[src/rtl/sc_scratchpad_pkg.sv]
// Shared definitions for the scratchpad arbiter: FSM state encoding,
// address-mux select values, the hard-wired zero register and default widths.
package sc_scratchpad_pkg;

    localparam int DEF_SCRATCHPAD_DIRECTION = 5;
    localparam int DEF_MIR_DIRECTION        = 6;
    localparam int DEF_BUS                  = 32;
    localparam int DEF_MAX_UDP_BURST        = 8;

    typedef logic [2:0] state_t;

    localparam state_t S_UDP       = 3'd0;
    localparam state_t S_HOST_ADDR = 3'd1;
    localparam state_t S_HOST_CAPT = 3'd2;
    localparam state_t S_HOST_ACK  = 3'd3;
    localparam state_t S_RELEASE   = 3'd4;

    localparam logic SP_SELECT_MIR  = 1'b1;
    localparam logic SP_SELECT_HOST = 1'b0;

    localparam int REG_ZERO_ADDR = 0;

endpackage

[src/rtl/sc_arb_starve_counter.sv]
// Saturating count of cycles a pending host request has been denied.
// Ports: clk_i/rst_i (async high), inc_i, clr_i (wins over inc), sat_o.
module sc_arb_starve_counter
    import sc_scratchpad_pkg::*;
#(
    parameter int MAX_COUNT = DEF_MAX_UDP_BURST
) (
    input  logic clk_i,
    input  logic rst_i,
    input  logic inc_i,
    input  logic clr_i,
    output logic sat_o
);

    localparam int CW = $clog2(MAX_COUNT + 1);

    logic [CW-1:0] cnt_q, cnt_d;

    assign sat_o = (cnt_q == CW'(MAX_COUNT));

    always_comb begin
        cnt_d = cnt_q;
        if (clr_i) begin
            cnt_d = '0;
        end else if (inc_i && !sat_o) begin
            cnt_d = cnt_q + CW'(1);
        end
    end

    always_ff @(posedge clk_i or posedge rst_i) begin
        if (rst_i) begin
            cnt_q <= '0;
        end else begin
            cnt_q <= cnt_d;
        end
    end

endmodule

[src/rtl/sc_scratchpad_arbiter.sv]
// Shares the scratchpad port between the microcoded datapath (default owner)
// and a host/debug port. A pending host access takes a free cycle, or is
// forced in after MAX_UDP_BURST denied cycles; the host owns exactly one
// cycle (S_HOST_ADDR), read data is captured one cycle later, then Ack.
// Ports:
//   clock/reset  : SC_SCRATCHPAD_ARBITER_CLOCK_50, SC_SCRATCHPAD_ARBITER_RESET_InHigh
//   datapath     : uDP_Req/Addr/WrEn/WrData in, uDP_Stall_Out
//   host         : Host_Req/Wr/Addr/WrData in, Host_Ack_Out, Host_RdData_OutBus
//   scratchpad   : SP_Select/Addr/WrEn/WrData out, SP_RdData_InBus
module sc_scratchpad_arbiter
    import sc_scratchpad_pkg::*;
#(
    parameter int DATAWIDTH_SCRATCHPAD_DIRECTION = DEF_SCRATCHPAD_DIRECTION,
    parameter int DATAWIDTH_MIR_DIRECTION        = DEF_MIR_DIRECTION,
    parameter int DATAWIDTH_BUS                  = DEF_BUS,
    parameter int MAX_UDP_BURST                  = DEF_MAX_UDP_BURST
) (
    input  logic                                      SC_SCRATCHPAD_ARBITER_CLOCK_50,
    input  logic                                      SC_SCRATCHPAD_ARBITER_RESET_InHigh,
    input  logic                                      uDP_Req_In,
    input  logic [DATAWIDTH_MIR_DIRECTION-1:0]        uDP_Addr_InBus,
    input  logic                                      uDP_WrEn_In,
    input  logic [DATAWIDTH_BUS-1:0]                  uDP_WrData_InBus,
    output logic                                      uDP_Stall_Out,
    input  logic                                      Host_Req_In,
    input  logic                                      Host_Wr_In,
    input  logic [DATAWIDTH_SCRATCHPAD_DIRECTION-1:0] Host_Addr_InBus,
    input  logic [DATAWIDTH_BUS-1:0]                  Host_WrData_InBus,
    output logic                                      Host_Ack_Out,
    output logic [DATAWIDTH_BUS-1:0]                  Host_RdData_OutBus,
    output logic                                      SP_Select_Out,
    output logic [DATAWIDTH_MIR_DIRECTION-1:0]        SP_Addr_OutBus,
    output logic                                      SP_WrEn_Out,
    output logic [DATAWIDTH_BUS-1:0]                  SP_WrData_OutBus,
    input  logic [DATAWIDTH_BUS-1:0]                  SP_RdData_InBus
);

    localparam int SW  = DATAWIDTH_SCRATCHPAD_DIRECTION;
    localparam int MW  = DATAWIDTH_MIR_DIRECTION;
    localparam int BW  = DATAWIDTH_BUS;

    state_t          state_q, state_d;
    logic [BW-1:0]   rd_q, rd_d;
    logic            in_udp;
    logic            grant;
    logic            starve_inc;
    logic            starve_clr;
    logic            starve_sat;
    logic            host_r0;

    assign in_udp = (state_q == S_UDP);

    // Host wins when the datapath is idle or has starved it long enough.
    assign grant = in_udp && Host_Req_In && (!uDP_Req_In || starve_sat);

    assign starve_inc = in_udp && Host_Req_In && uDP_Req_In;
    assign starve_clr = grant || (in_udp && !Host_Req_In);

    assign host_r0 = (Host_Addr_InBus == SW'(REG_ZERO_ADDR));

    sc_arb_starve_counter #(
        .MAX_COUNT (MAX_UDP_BURST)
    ) u_starve (
        .clk_i (SC_SCRATCHPAD_ARBITER_CLOCK_50),
        .rst_i (SC_SCRATCHPAD_ARBITER_RESET_InHigh),
        .inc_i (starve_inc),
        .clr_i (starve_clr),
        .sat_o (starve_sat)
    );

    always_ff @(posedge SC_SCRATCHPAD_ARBITER_CLOCK_50
                or posedge SC_SCRATCHPAD_ARBITER_RESET_InHigh) begin
        if (SC_SCRATCHPAD_ARBITER_RESET_InHigh) begin
            state_q <= S_UDP;
            rd_q    <= '0;
        end else begin
            state_q <= state_d;
            rd_q    <= rd_d;
        end
    end

    always_comb begin
        state_d = state_q;
        unique case (state_q)
            S_UDP:       if (grant) state_d = S_HOST_ADDR;
            S_HOST_ADDR: state_d = S_HOST_CAPT;
            S_HOST_CAPT: state_d = S_HOST_ACK;
            // A request still high after Ack parks in S_RELEASE so it is
            // never serviced twice.
            S_HOST_ACK:  state_d = Host_Req_In ? S_RELEASE : S_UDP;
            S_RELEASE:   if (!Host_Req_In) state_d = S_UDP;
            default:     state_d = S_UDP;
        endcase
    end

    // Synchronous scratchpad: data for the S_HOST_ADDR address is on
    // SP_RdData_InBus during S_HOST_CAPT.
    always_comb begin
        rd_d = rd_q;
        if (state_q == S_HOST_CAPT && !Host_Wr_In) begin
            rd_d = SP_RdData_InBus;
        end
    end

    always_comb begin
        SP_Select_Out    = SP_SELECT_MIR;
        SP_Addr_OutBus   = uDP_Addr_InBus;
        SP_WrEn_Out      = uDP_Req_In && uDP_WrEn_In;
        SP_WrData_OutBus = uDP_WrData_InBus;
        uDP_Stall_Out    = 1'b0;
        Host_Ack_Out     = (state_q == S_HOST_ACK);
        if (state_q == S_HOST_ADDR) begin
            SP_Select_Out    = SP_SELECT_HOST;
            SP_Addr_OutBus   = {{(MW-SW){1'b0}}, Host_Addr_InBus};
            SP_WrEn_Out      = Host_Wr_In && !host_r0;
            SP_WrData_OutBus = Host_WrData_InBus;
            uDP_Stall_Out    = uDP_Req_In;
        end
        // No scratchpad writes of any kind while held in reset.
        if (SC_SCRATCHPAD_ARBITER_RESET_InHigh) begin
            SP_WrEn_Out = 1'b0;
        end
    end

    assign Host_RdData_OutBus = rd_q;

endmodule

[config.mk]
export PLATFORM = ihp-sg13g2
export DESIGN_NAME = sc_scratchpad_arbiter
export DESIGN_NICKNAME = d
export VERILOG_FILES = /design/src/rtl/sc_scratchpad_pkg.sv /design/src/rtl/sc_arb_starve_counter.sv /design/src/rtl/sc_scratchpad_arbiter.sv
export SDC_FILE = /design/constraint.sdc
export NUM_CORES = 1
export LEC_CHECK = 0
export ABC_AREA = 1
export BUFFER_PORTS_ARGS = -buffer_cell sg13g2_buf_4
export CORE_MARGIN = 22
export CORE_UTILIZATION = 41
export CTS_CLUSTER_SIZE = 4
export DETAILED_ROUTE_END_ITERATION = 8
export PLACE_DENSITY = 0.81
export SLEW_MARGIN = 15
export SYNTH_ARGS = -nofsm -noshare
export SYNTH_HDL_FRONTEND = slang
export SYNTH_SLANG_ARGS = --single-unit
[constraint.sdc]
create_clock -name SC_SCRATCHPAD_ARBITER_CLOCK_50 -period 1.4 [get_ports SC_SCRATCHPAD_ARBITER_CLOCK_50]
set_clock_uncertainty 0.2 [all_clocks]
set_input_delay 0.07 -clock SC_SCRATCHPAD_ARBITER_CLOCK_50 [delete_from_list [all_inputs] [get_ports SC_SCRATCHPAD_ARBITER_CLOCK_50]]
set_output_delay 0.07 -clock SC_SCRATCHPAD_ARBITER_CLOCK_50 [all_outputs]
set_load 0.01 [all_outputs]
==> results of run 1 <==
[logic make-up after synthesis]
| kind of cell | Yosys count | synth area share (%) |
|---|---|---|
| DFF | 39 | 50.8 |
| muxes | 68 | 32.8 |
| AOI/OAI and AO/OA | 8 | 1.93 |
| and+or+nand+nor | 33 | 7.24 |
| xor gates and xnor gates | 2 | 0.772 |
| buffers and inverters | 22 | 6.42 |
[how the worst max path moves through the flow]
stage,cells after the start,to,from,slack (ps)
after floorplan,1,Host_RdData_OutBus[0]$_DFFE_PP0P_,SC_SCRATCHPAD_ARBITER_RESET_InHigh,240
after global placement,5,SP_Addr_OutBus[3],state_q[2]$_DFFE_PP0P_,200
after detailed placement,6,SP_Addr_OutBus[2],state_q[0]$_DFFE_PP0P_,180
after CTS,6,SP_Addr_OutBus[0],state_q[0]$_DFFE_PP0P_,2
after global routing,6,SP_WrData_OutBus[0],state_q[0]$_DFFE_PP0P_,-40
final,6,SP_WrData_OutBus[16],state_q[0]$_DFFE_PP0P_,20
[stage by stage]
stage	instances	instance area [µm²]	setup slack, ps	util [%]	hold slack [ps]
floorplan	172	3760	243	-	-27.2
global placement	369	6450	204	71.5	59.3
detailed placement	369	6450	176	71.5	64.1
CTS	415	7190	1.99	79.6	125
global route	416	7230	-40.7	80.1	134
finish	416	7230	23.3	80.1	122
[repair_timing]
action	4_1_cts	5_1_grt
setup buffers	0	1
endpoints found under the setup margin	29	38
resized for setup	5	9
hold endpoints to repair	39	0
pin swaps	0	1
hold buffers	36	0
[power breakdown]
group / internal, µW / switching, µW
registers: 2260 / 240
clock network: 238 / 261
logic: 1780 / 1050
total: 4270 / 1550
[cell type report]
class,count,share of cell area (%)
multi-input combinational,111,22.2
timing repair buffer,242,48.3
clock inverter,1,0.0753
clock buffer,9,1.81
sequential,39,26.5
inverter,14,1.10
[layout by cell type, fill, tap and decap left out, drive strengths merged, types with 2 or more instances in the layout]
cell and count:
a21oi 6, nor3 2, dfrbpq 39, dlygate4sd3 36, inv 15, o21ai 2, nor2 10, nand3 4
buf 215, nor2b 2, nand2 14, mux2 68
[flip-flops by register name (all words and copies together), names as in the netlist]
| name | cells |
|---|---|
| Host_RdData_OutBus | 32 |
| u_starve.cnt_q | 4 |
| state_q | 3 |
[per-layer routing]
layer	up-vias	global-route usage [%]	part of all wire [%]
Metal4	0	0	0.62
Metal3	17	14.6	45
Metal2	942	23.9	54
Metal1	1112	-	-
Metal5	-	0	0
==> impl_metrics.tcl, run 1 <==
set metrics [dict create \
    status "finished clean" \
    grt_start_max_net_pins 9 \
    diodes 0 \
    finalCritPeriodShare_pct 98.3 \
    setup_tns_ps 0 \
    taps 0 \
    final_max_slew_viol_count 0 \
    synth_common_cells "68 x mux2_1, 39 x dfrbpq_1, 14 x inv_1, 14 x nand2_1, 8 x nor2_1" \
    critPathSlowestCell "dfrbpq_2" \
    die_area_um2 19500 \
    metal4_length_um 84 \
    worst_pin_slew_ps 270 \
    synth.avg_cell_area_um2 21.9 \
    cts-root-buf "buf_4" \
    drv_cap 0 \
    total_power_uw 5820 \
    grt_pass1_wl_um 19000 \
    wl_metal2_um 7360 \
    netlist.area_leader.share_pct 50.8 \
    row_count 25 \
    r2r_start "state_q[1]$_DFFE_PP0P_" \
    setup_viol 0 \
    arrival_ps 1110 \
    clock-sinks 39 \
    antenna_found_initial 0 \
    multiInputGateArea_um2 1610 \
    grt.total_usage_pct 9.35 \
    cts_tree "done" \
    start_util_pct 41.6 \
    cpPeakStageDelay_ps 200 \
    yosysMostFrequentCell "mux2_1" \
    routed_via_density 4.98 \
    crit_chain "inv_2, nor3_2, buf_8, buf_1, mux2_1, buf_4" \
    whs_path_depth 1 \
    ant_nets 0 \
    firstDrtPassIters 4 \
    synth.distinct_cells 18 \
    die_w_um 140 \
    hold_violations 0 \
    path_buf_inv 4 \
    area_growth_syn_to_layout_pct 92.3 \
    clock_path_buffers 2 \
    ff_latch_area_um2 1910 \
    hp-class "reg -> reg" \
    min_from "Host_RdData_OutBus[27]$_DFFE_PP0P_" \
    rsz0062_at_grt "yes" \
    critical_path_class "reg -> out" \
    yosys_warnings 1 \
    first_global_vias 2187 \
    clock_latency_ps 220 \
    vdd_drop_max_mv 14.0 \
    dp_hpwl_um 11000 \
    io_buffers 186 \
    ys.flop_type "dfrbpq_1" \
    synth-seq-area-share_pct 50.8 \
    cp-start-kind "flop" \
    core_area_um2 9030 \
    drc 0 \
    grt_overflow 0 \
    clk_pin_slew_worst_paths_ps 40 \
    powerDensity_nw_per_um2 805 \
    drv_fanout 0 \
    p_leak_uw 0.201 \
    synthTopCellsByArea "dfrbpq_1 51%, mux2_1 33%, buf_8 3.8%, nand2_1 2.7%, inv_1 2.0%" \
    fillCellCount 334 \
    num-nets-final 530 \
    drive_above_1_share_pct 50.5 \
    avgRoutedWirePerCell_um 32.8 \
    dr.first_iter.drc_count 61 \
    wl_metal3_um 6200 \
    reg2reg_to "state_q[2]$_DFFE_PP0P_" \
    period_minus_slack_ps 1380 \
    numCtsBuffers 9 \
    rr_worst_depth 6 \
    crit_family "buffers and inverters" \
    synth_largest_area_cell "dfrbpq_1" \
    synth_area_um2 3760 \
    max_freq_ghz 0.726 \
    syn_nets 285 \
    crit_path_end_kind "output pin" \
    cp.required_ps 1130 \
    vias 2071 \
    r2r_setup_slack_ps 120 \
    htreeDepth 3 \
    slew_headroom_pct 89.2 \
    boundaryPins 187 \
    holdPathEnd "Host_RdData_OutBus[27]$_DFFE_PP0P_" \
    globalplace.congestion 0.684 \
    yosys_register_bits 39 \
    die_h_um 140 \
    wirelength_um 13600 \
    cp_max_fo 8 \
    synthCells 172 \
]
Note: power is estimated with default switching activity, not from simulation.
==> inputs of run 2 (changes only) <==
Settings changed: ABC_AREA 1 to default, CORE_UTILIZATION 41 to 42, PLACE_DENSITY 0.81 to 0.83.
==> run 2 against run 1 <==
Compared with the run above: the run now ends with setup timing unresolved; worst setup slack worse by 61 ps; highest routed layer unchanged; area after synthesis is 0.58% higher; largest power group unchanged; sequential share of layout area is 0.30 points lower; non-clock buffer count is 6 higher.
==> impl_metrics.tcl, run 2 <==
set metrics [dict create \
    status "finished, violations left" \
    violations "setup timing" \
    synth_comb_area_leader "multiplexers" \
    wirelength_um 15700 \
    synthMuxAreaShare_pct 33.1 \
    synth_compound_area_share_pct 2.83 \
    globalplace.congestion 0.587 \
    dp_hpwl_um 11700 \
    period_minus_slack_ps 1440 \
    clk_pin_slew_worst_paths_ps 40 \
    setup_tns_ps -298 \
    numCtsBuffers 9 \
    synth-xor-area-share_pct 0.384 \
    grt.total_usage_pct 11.1 \
    cp_max_fo 8 \
    setup_viol 27 \
    slew_headroom_pct 87.1 \
    die_area_um2 19300 \
    num-nets-final 527 \
    start_util_pct 44.1 \
    taps 0 \
    hold_violations 0 \
    powerDensity_nw_per_um2 791 \
    largest_reg_flops 32 \
    firstDrtPassIters 4 \
    syn_nets 276 \
    routed_via_density 5.69 \
    diodes 0 \
    htreeDepth 3 \
    synthSimpleGateAreaFrac_pct 7.82 \
    worst_pin_slew_ps 322 \
    p_leak_uw 0.173 \
    avgRoutedWirePerCell_um 38.1 \
    final_common_cell "buf_4" \
    grt_overflow 0 \
    cts-root-buf "buf_4" \
    boundaryPins 187 \
    ant_nets 0 \
    place_inst 362 \
    core_area_um2 8580 \
    setup_ws_ps -37.7 \
    drive_above_1_share_pct 51.1 \
    synth.avg_cell_area_um2 23.2 \
    arrival_ps 1170 \
    netlist.area_leader.share_pct 50.5 \
    max_freq_ghz 0.696 \
    yosys_register_bits 39 \
    yosys_warnings 1 \
    yosysMostFrequentCell "mux2_1" \
    die_h_um 139 \
    synth_area_um2 3780 \
    dr.first_iter.drc_count 124 \
    io_buffers 186 \
    holdWs_ps 104 \
    grt_start_max_net_pins 9 \
    antenna_found_initial 0 \
    vias 2350 \
    finalCritPeriodShare_pct 103 \
    critical_path_class "reg -> out" \
    drv_fanout 0 \
    synth_common_cells "69 x mux2_1, 39 x dfrbpq_1, 7 x buf_8, 6 x o21ai_1, 5 x nand2_1" \
    synth.distinct_cells 22 \
    ys.flop_type "dfrbpq_1" \
    synth-seq-area-share_pct 50.5 \
    cts_tree "done" \
    crit_path_end_kind "output pin" \
    drc 0 \
    rsz0062_at_grt "yes" \
    vdd_drop_max_mv 6.14 \
    row_count 24 \
    clock-sinks 39 \
    grt_pass1_wl_um 22000 \
    die_w_um 139 \
    cp-start-kind "flop" \
    hp-class "in -> reg" \
    clock_path_buffers 2 \
    synth_largest_area_cell "dfrbpq_1" \
    finalNonFillerCells 413 \
    first_global_vias 2416 \
    drv_cap 0 \
    synthTopCellsByArea "dfrbpq_1 51%, mux2_1 33%, buf_8 4.4%, o21ai_1 1.4%, nor4_1 1.2%" \
    final_max_slew_viol_count 0 \
    synthCells 163 \
    area_growth_syn_to_layout_pct 93.4 \
    final_cell_mix "194 x buf_4, 69 x mux2_1, 37 x dfrbpq_1" \
    clock_latency_ps 220 \
    cp.required_ps 1130 \
]
==> run 2: cell count changes after synthesis, moves of 2 or more <==
| cell | change |
|---|---|
| inv_1 | -12 |
| nand2_1 | -9 |
| and2_1 | +4 |
| nor2_1 | -4 |
| o21ai_1 | +4 |
| a21oi_1 | -3 |
| nor4_1 | +3 |
| a21o_1 | +2 |
| nand2b_1 | +2 |
| nand3b_1 | +2 |
| nor2_2 | -2 |
| or2_1 | +2 |
==> run 2: metal layers <==
| layer | wire, µm | vias up | share of wire, % | global-route usage, % |
|---|---|---|---|---|
| Metal1 | - | 1118 | - | - |
| Metal2 | 10500 | 1177 | 67 | 34.3 |
| Metal4 | 421 | 0 | 2.7 | 0.579 |
| Metal3 | 4810 | 55 | 31 | 12.6 |
| Metal5 | 0 | - | 0 | 0 |
==> run 2: cells by family after synthesis <==
family | after synthesis
AO/OA/AOI/OAI | 11
buffers and inverters | 11
flip-flops | 39
XOR/XNOR | 1
multiplexers | 69
AND/OR/NAND/NOR | 32
==> run 2: report_power, final <==
group	switching, µW	total, µW	internal [µW]
sequential	243	2480	2230
combinational	1050	2810	1760
clock	263	501	238
==> run 2: cell type report <==
class / count / area [µm²]
clock inverter: 1 / 5.44
sequential: 39 / 1910
multi-input combinational: 113 / 1670
inverter: 3 / 21.8
fill: 281 / 1260
timing repair buffer: 248 / 3570
clock buffer: 9 / 131
==> run 2: through the flow <==
stage                     util (%)  power, µW  worst slack (ps)  instance area [µm²]
after detailed placement      75.4       4970              95.5                 6470
after global placement        75.4       4920               157                 6470
final                         85.3       5790             -37.7                 7310
after floorplan                  -       3700               243                 3780
after global routing          85.3       6030              -107                 7310
after CTS                     83.8       5540             -36.5                 7190
==> run 2: what timing repair did <==
action | 4_1_cts | 5_1_grt
endpoints found under the hold margin | 37 | 0
pin swaps | 0 | 1
endpoints found under the setup margin | 38 | 41
setup buffers | 1 | 5
hold buffers | 35 | 0
resized for setup | 3 | 15
==> run 2: worst paths after layout <==
kind	from	endpoint	slack, ps	cells past startpoint
min in group asynchronous	SC_SCRATCHPAD_ARBITER_RESET_InHigh	state_q[1]$_DFFE_PP0P_	400	3
hold / removal	Host_Wr_In	Host_RdData_OutBus[29]$_DFFE_PP0P_	100	4
max in group asynchronous	SC_SCRATCHPAD_ARBITER_RESET_InHigh	Host_RdData_OutBus[15]$_DFFE_PP0P_	300	4
setup / recovery	state_q[0]$_DFFE_PP0P_	SP_WrData_OutBus[13]	-40	6
setup reg to reg	state_q[1]$_DFFE_PP0P_	Host_RdData_OutBus[0]$_DFFE_PP0P_	120	5
hold reg to reg	Host_RdData_OutBus[28]$_DFFE_PP0P_	Host_RdData_OutBus[28]$_DFFE_PP0P_	130	1
==> run 2: worst max-delay path, stage by stage (launching register included) <==
cell and delay [ps]:
dfrbpq_2 210, nor2b_2 120, nor2b_2 150, inv_4 90, buf_8 100, mux2_1 180
buf_8 100
==> inputs of run 3 (changes only) <==
Settings changed: ABC_CLOCK_PERIOD_IN_PS from default to 1400, BUFFER_PORTS_ARGS -buffer_cell sg13g2_buf_4 to default, CORE_UTILIZATION 42 to 45, DONT_BUFFER_PORTS from default to 1, HOLD_SLACK_MARGIN from default to 0.05, PLACE_DENSITY 0.83 to default.
==> run 3 against run 2 <==
Compared with the run above: combinational power shrank 36%; sequential share of layout area grew 12 points; critical path type unchanged; final cell count shrank 43%; cell area shrank 32%; clock-buffer cell count is the same; core utilization shrank 25 points; non-clock buffer count shrank 177; first-iteration DRC count shrank 23%; sequential power grew 4%; critical endpoint is now SP_WrData_OutBus[27]; the run now ends clean; maximum frequency grew 3.3%.
==> impl_metrics.tcl, run 3 (same netlist as run 2, synthesis figures left out) <==
set metrics [dict create \
    final_cell_mix "64 x mux2_1, 39 x dfrbpq_1, 38 x dlygate4sd3_1" \
    power_frac_comb_pct 36.9 \
    setup_viol 0 \
    vdd_drop_max_mv 5.30 \
    drv_cap 0 \
    ff_latch_area_um2 1910 \
    design_area_um2 4970 \
    dp_hpwl_um 9490 \
    cp-start-kind "flop" \
    num-nets-final 350 \
    diodes 0 \
    slew_headroom_pct 89.6 \
    routed_via_density 6.84 \
    cts-root-buf "buf_4" \
    area_growth_syn_to_layout_pct 31.4 \
    taps 0 \
    p_switching_uw 1280 \
    reg2reg_to "Host_RdData_OutBus[6]$_DFFE_PP0P_" \
    final_common_cell "mux2_1" \
    r2r_setup_slack_ps 80 \
    grt.total_usage_pct 8.48 \
    p_seq_share_pct 53.1 \
    grt_overflow 0 \
    clock_latency_ps 220 \
    final_max_slew_viol_count 0 \
    largest_reg_flops 32 \
    row_count 24 \
    clk_pin_slew_worst_paths_ps 40 \
    drv_fanout 0 \
    grt_start_max_net_pins 9 \
    netSwitchingFraction_pct 26.2 \
    die_area_um2 18400 \
    holdPathEnd "SP_WrEn_Out" \
    grt_pass1_wl_um 15800 \
    status "finished clean" \
    htreeDepth 3 \
    p_leak_uw 0.254 \
    hp-class "in -> out" \
    worst_pin_slew_ps 261 \
    crit_path_end_kind "output pin" \
    die_w_um 136 \
    busiest_layer "Metal2" \
    clock_path_buffers 2 \
    critical_path_class "reg -> out" \
    ant_nets 0 \
    drc 0 \
    min_from "uDP_Req_In" \
    powerDensity_nw_per_um2 983 \
    core_area_um2 8270 \
    period_minus_slack_ps 1390 \
    dr.first_iter.drc_count 96 \
    cp_max_fo 8 \
    clock-sinks 39 \
    avgRoutedWirePerCell_um 50.2 \
    drive_above_1_share_pct 14.8 \
    start_util_pct 45.7 \
    use_metal2_pct 26.2 \
    whs_path_depth 2 \
    r2r_start "state_q[0]$_DFFE_PP0P_" \
    numCtsBuffers 9 \
    metal4_usage_pct 0 \
    finalCritPeriodShare_pct 99.4 \
    power_frac_clock_pct 10.0 \
    antenna_found_initial 0 \
    internal-power_uw 3600 \
    fillCellCount 402 \
    metal3_usage_pct 9.97 \
    total_power_uw 4880 \
    max_freq_ghz 0.719 \
    first_global_vias 1640 \
    wirelength_um 11800 \
    rsz0062_at_grt "yes" \
    cp.required_ps 1130 \
    io_buffers 0 \
    die_h_um 136 \
    rr_worst_depth 9 \
    cts_tree "done" \
    hold_violations 0 \
    firstDrtPassIters 4 \
    globalplace.congestion 0.583 \
    arrival_ps 1120 \
    multiInputGateArea_um2 1690 \
    boundaryPins 187 \
    post_dp_cell_area_um2 3940 \
    vias 1615 \
]
## run 3: worst max-delay path, cell delays in order (launching register included)
cell and delay (ps):
dfrbpq_1 180, nor2b_1 110, nor2b_2 150, inv_4 60, buf_16 80, buf_16 70
buf_16 70, mux2_1 180
## run 3: worst max path at each step
stage / from / endpoint / slack, ps / depth (start not counted)
after CTS: state_q[0]$_DFFE_PP0P_ / SP_WrData_OutBus[16] / 4 / 7
after global placement: state_q[2]$_DFFE_PP0P_ / Host_RdData_OutBus[0]$_DFFE_PP0P_ / 110 / 8
after detailed placement: state_q[2]$_DFFE_PP0P_ / Host_RdData_OutBus[6]$_DFFE_PP0P_ / 80 / 8
after floorplan: SC_SCRATCHPAD_ARBITER_RESET_InHigh / Host_RdData_OutBus[0]$_DFFE_PP0P_ / 240 / 1
final: state_q[0]$_DFFE_PP0P_ / SP_WrData_OutBus[27] / 9 / 7
after global routing: state_q[0]$_DFFE_PP0P_ / SP_WrData_OutBus[16] / -40 / 7
## run 3: stage by stage
step / worst slack (ps) / TNS [ps] / hold slack (ps) / util, % / instances
5_1_grt: -44.6 / -694 / 50.4 / 60.0 / 236
3_5_place_dp: 81.7 / 0 / -35.3 / 47.6 / 174
4_1_cts: 4.01 / 0 / 50.1 / 57.8 / 226
2_1_floorplan: 243 / 0 / -40.5 / - / 163
3_3_place_gp: 109 / 0 / -35.0 / 47.6 / 174
6_report: 8.67 / 0 / 44.3 / 60.0 / 236
## run 3: power by group through the flow
stage | Sequential, µW | Combinational, µW | Clock (µW)
CTS | 2610 | 1670 | 492
global placement | 2610 | 1400 | 0
global route | 2640 | 1910 | 537
finish | 2590 | 1800 | 488
floorplan | 2510 | 1190 | 0
detailed placement | 2630 | 1450 | 0
## run 3: what timing repair did
item                                    CTS  global route
setup buffers                             3            11
pin swaps                                 0             2
endpoints found under the hold margin    46             3
resized for setup                         8            10
endpoints found under the setup margin   16            27
hold buffers                             39             2
## run 3: per-layer routing
metal   routed length (µm)  share of wire [%]
Metal5                   0                  0
Metal4                 286                2.4
Metal3                3870                 33
Metal2                7690                 65
## run 3: final cells by class
cell class / instances / share of cell area, %
timing repair buffer: 71 / 24.4
multi-input combinational: 113 / 34.0
inverter: 3 / 0.438
clock inverter: 1 / 0.110
sequential: 39 / 38.5
clock buffer: 9 / 2.63
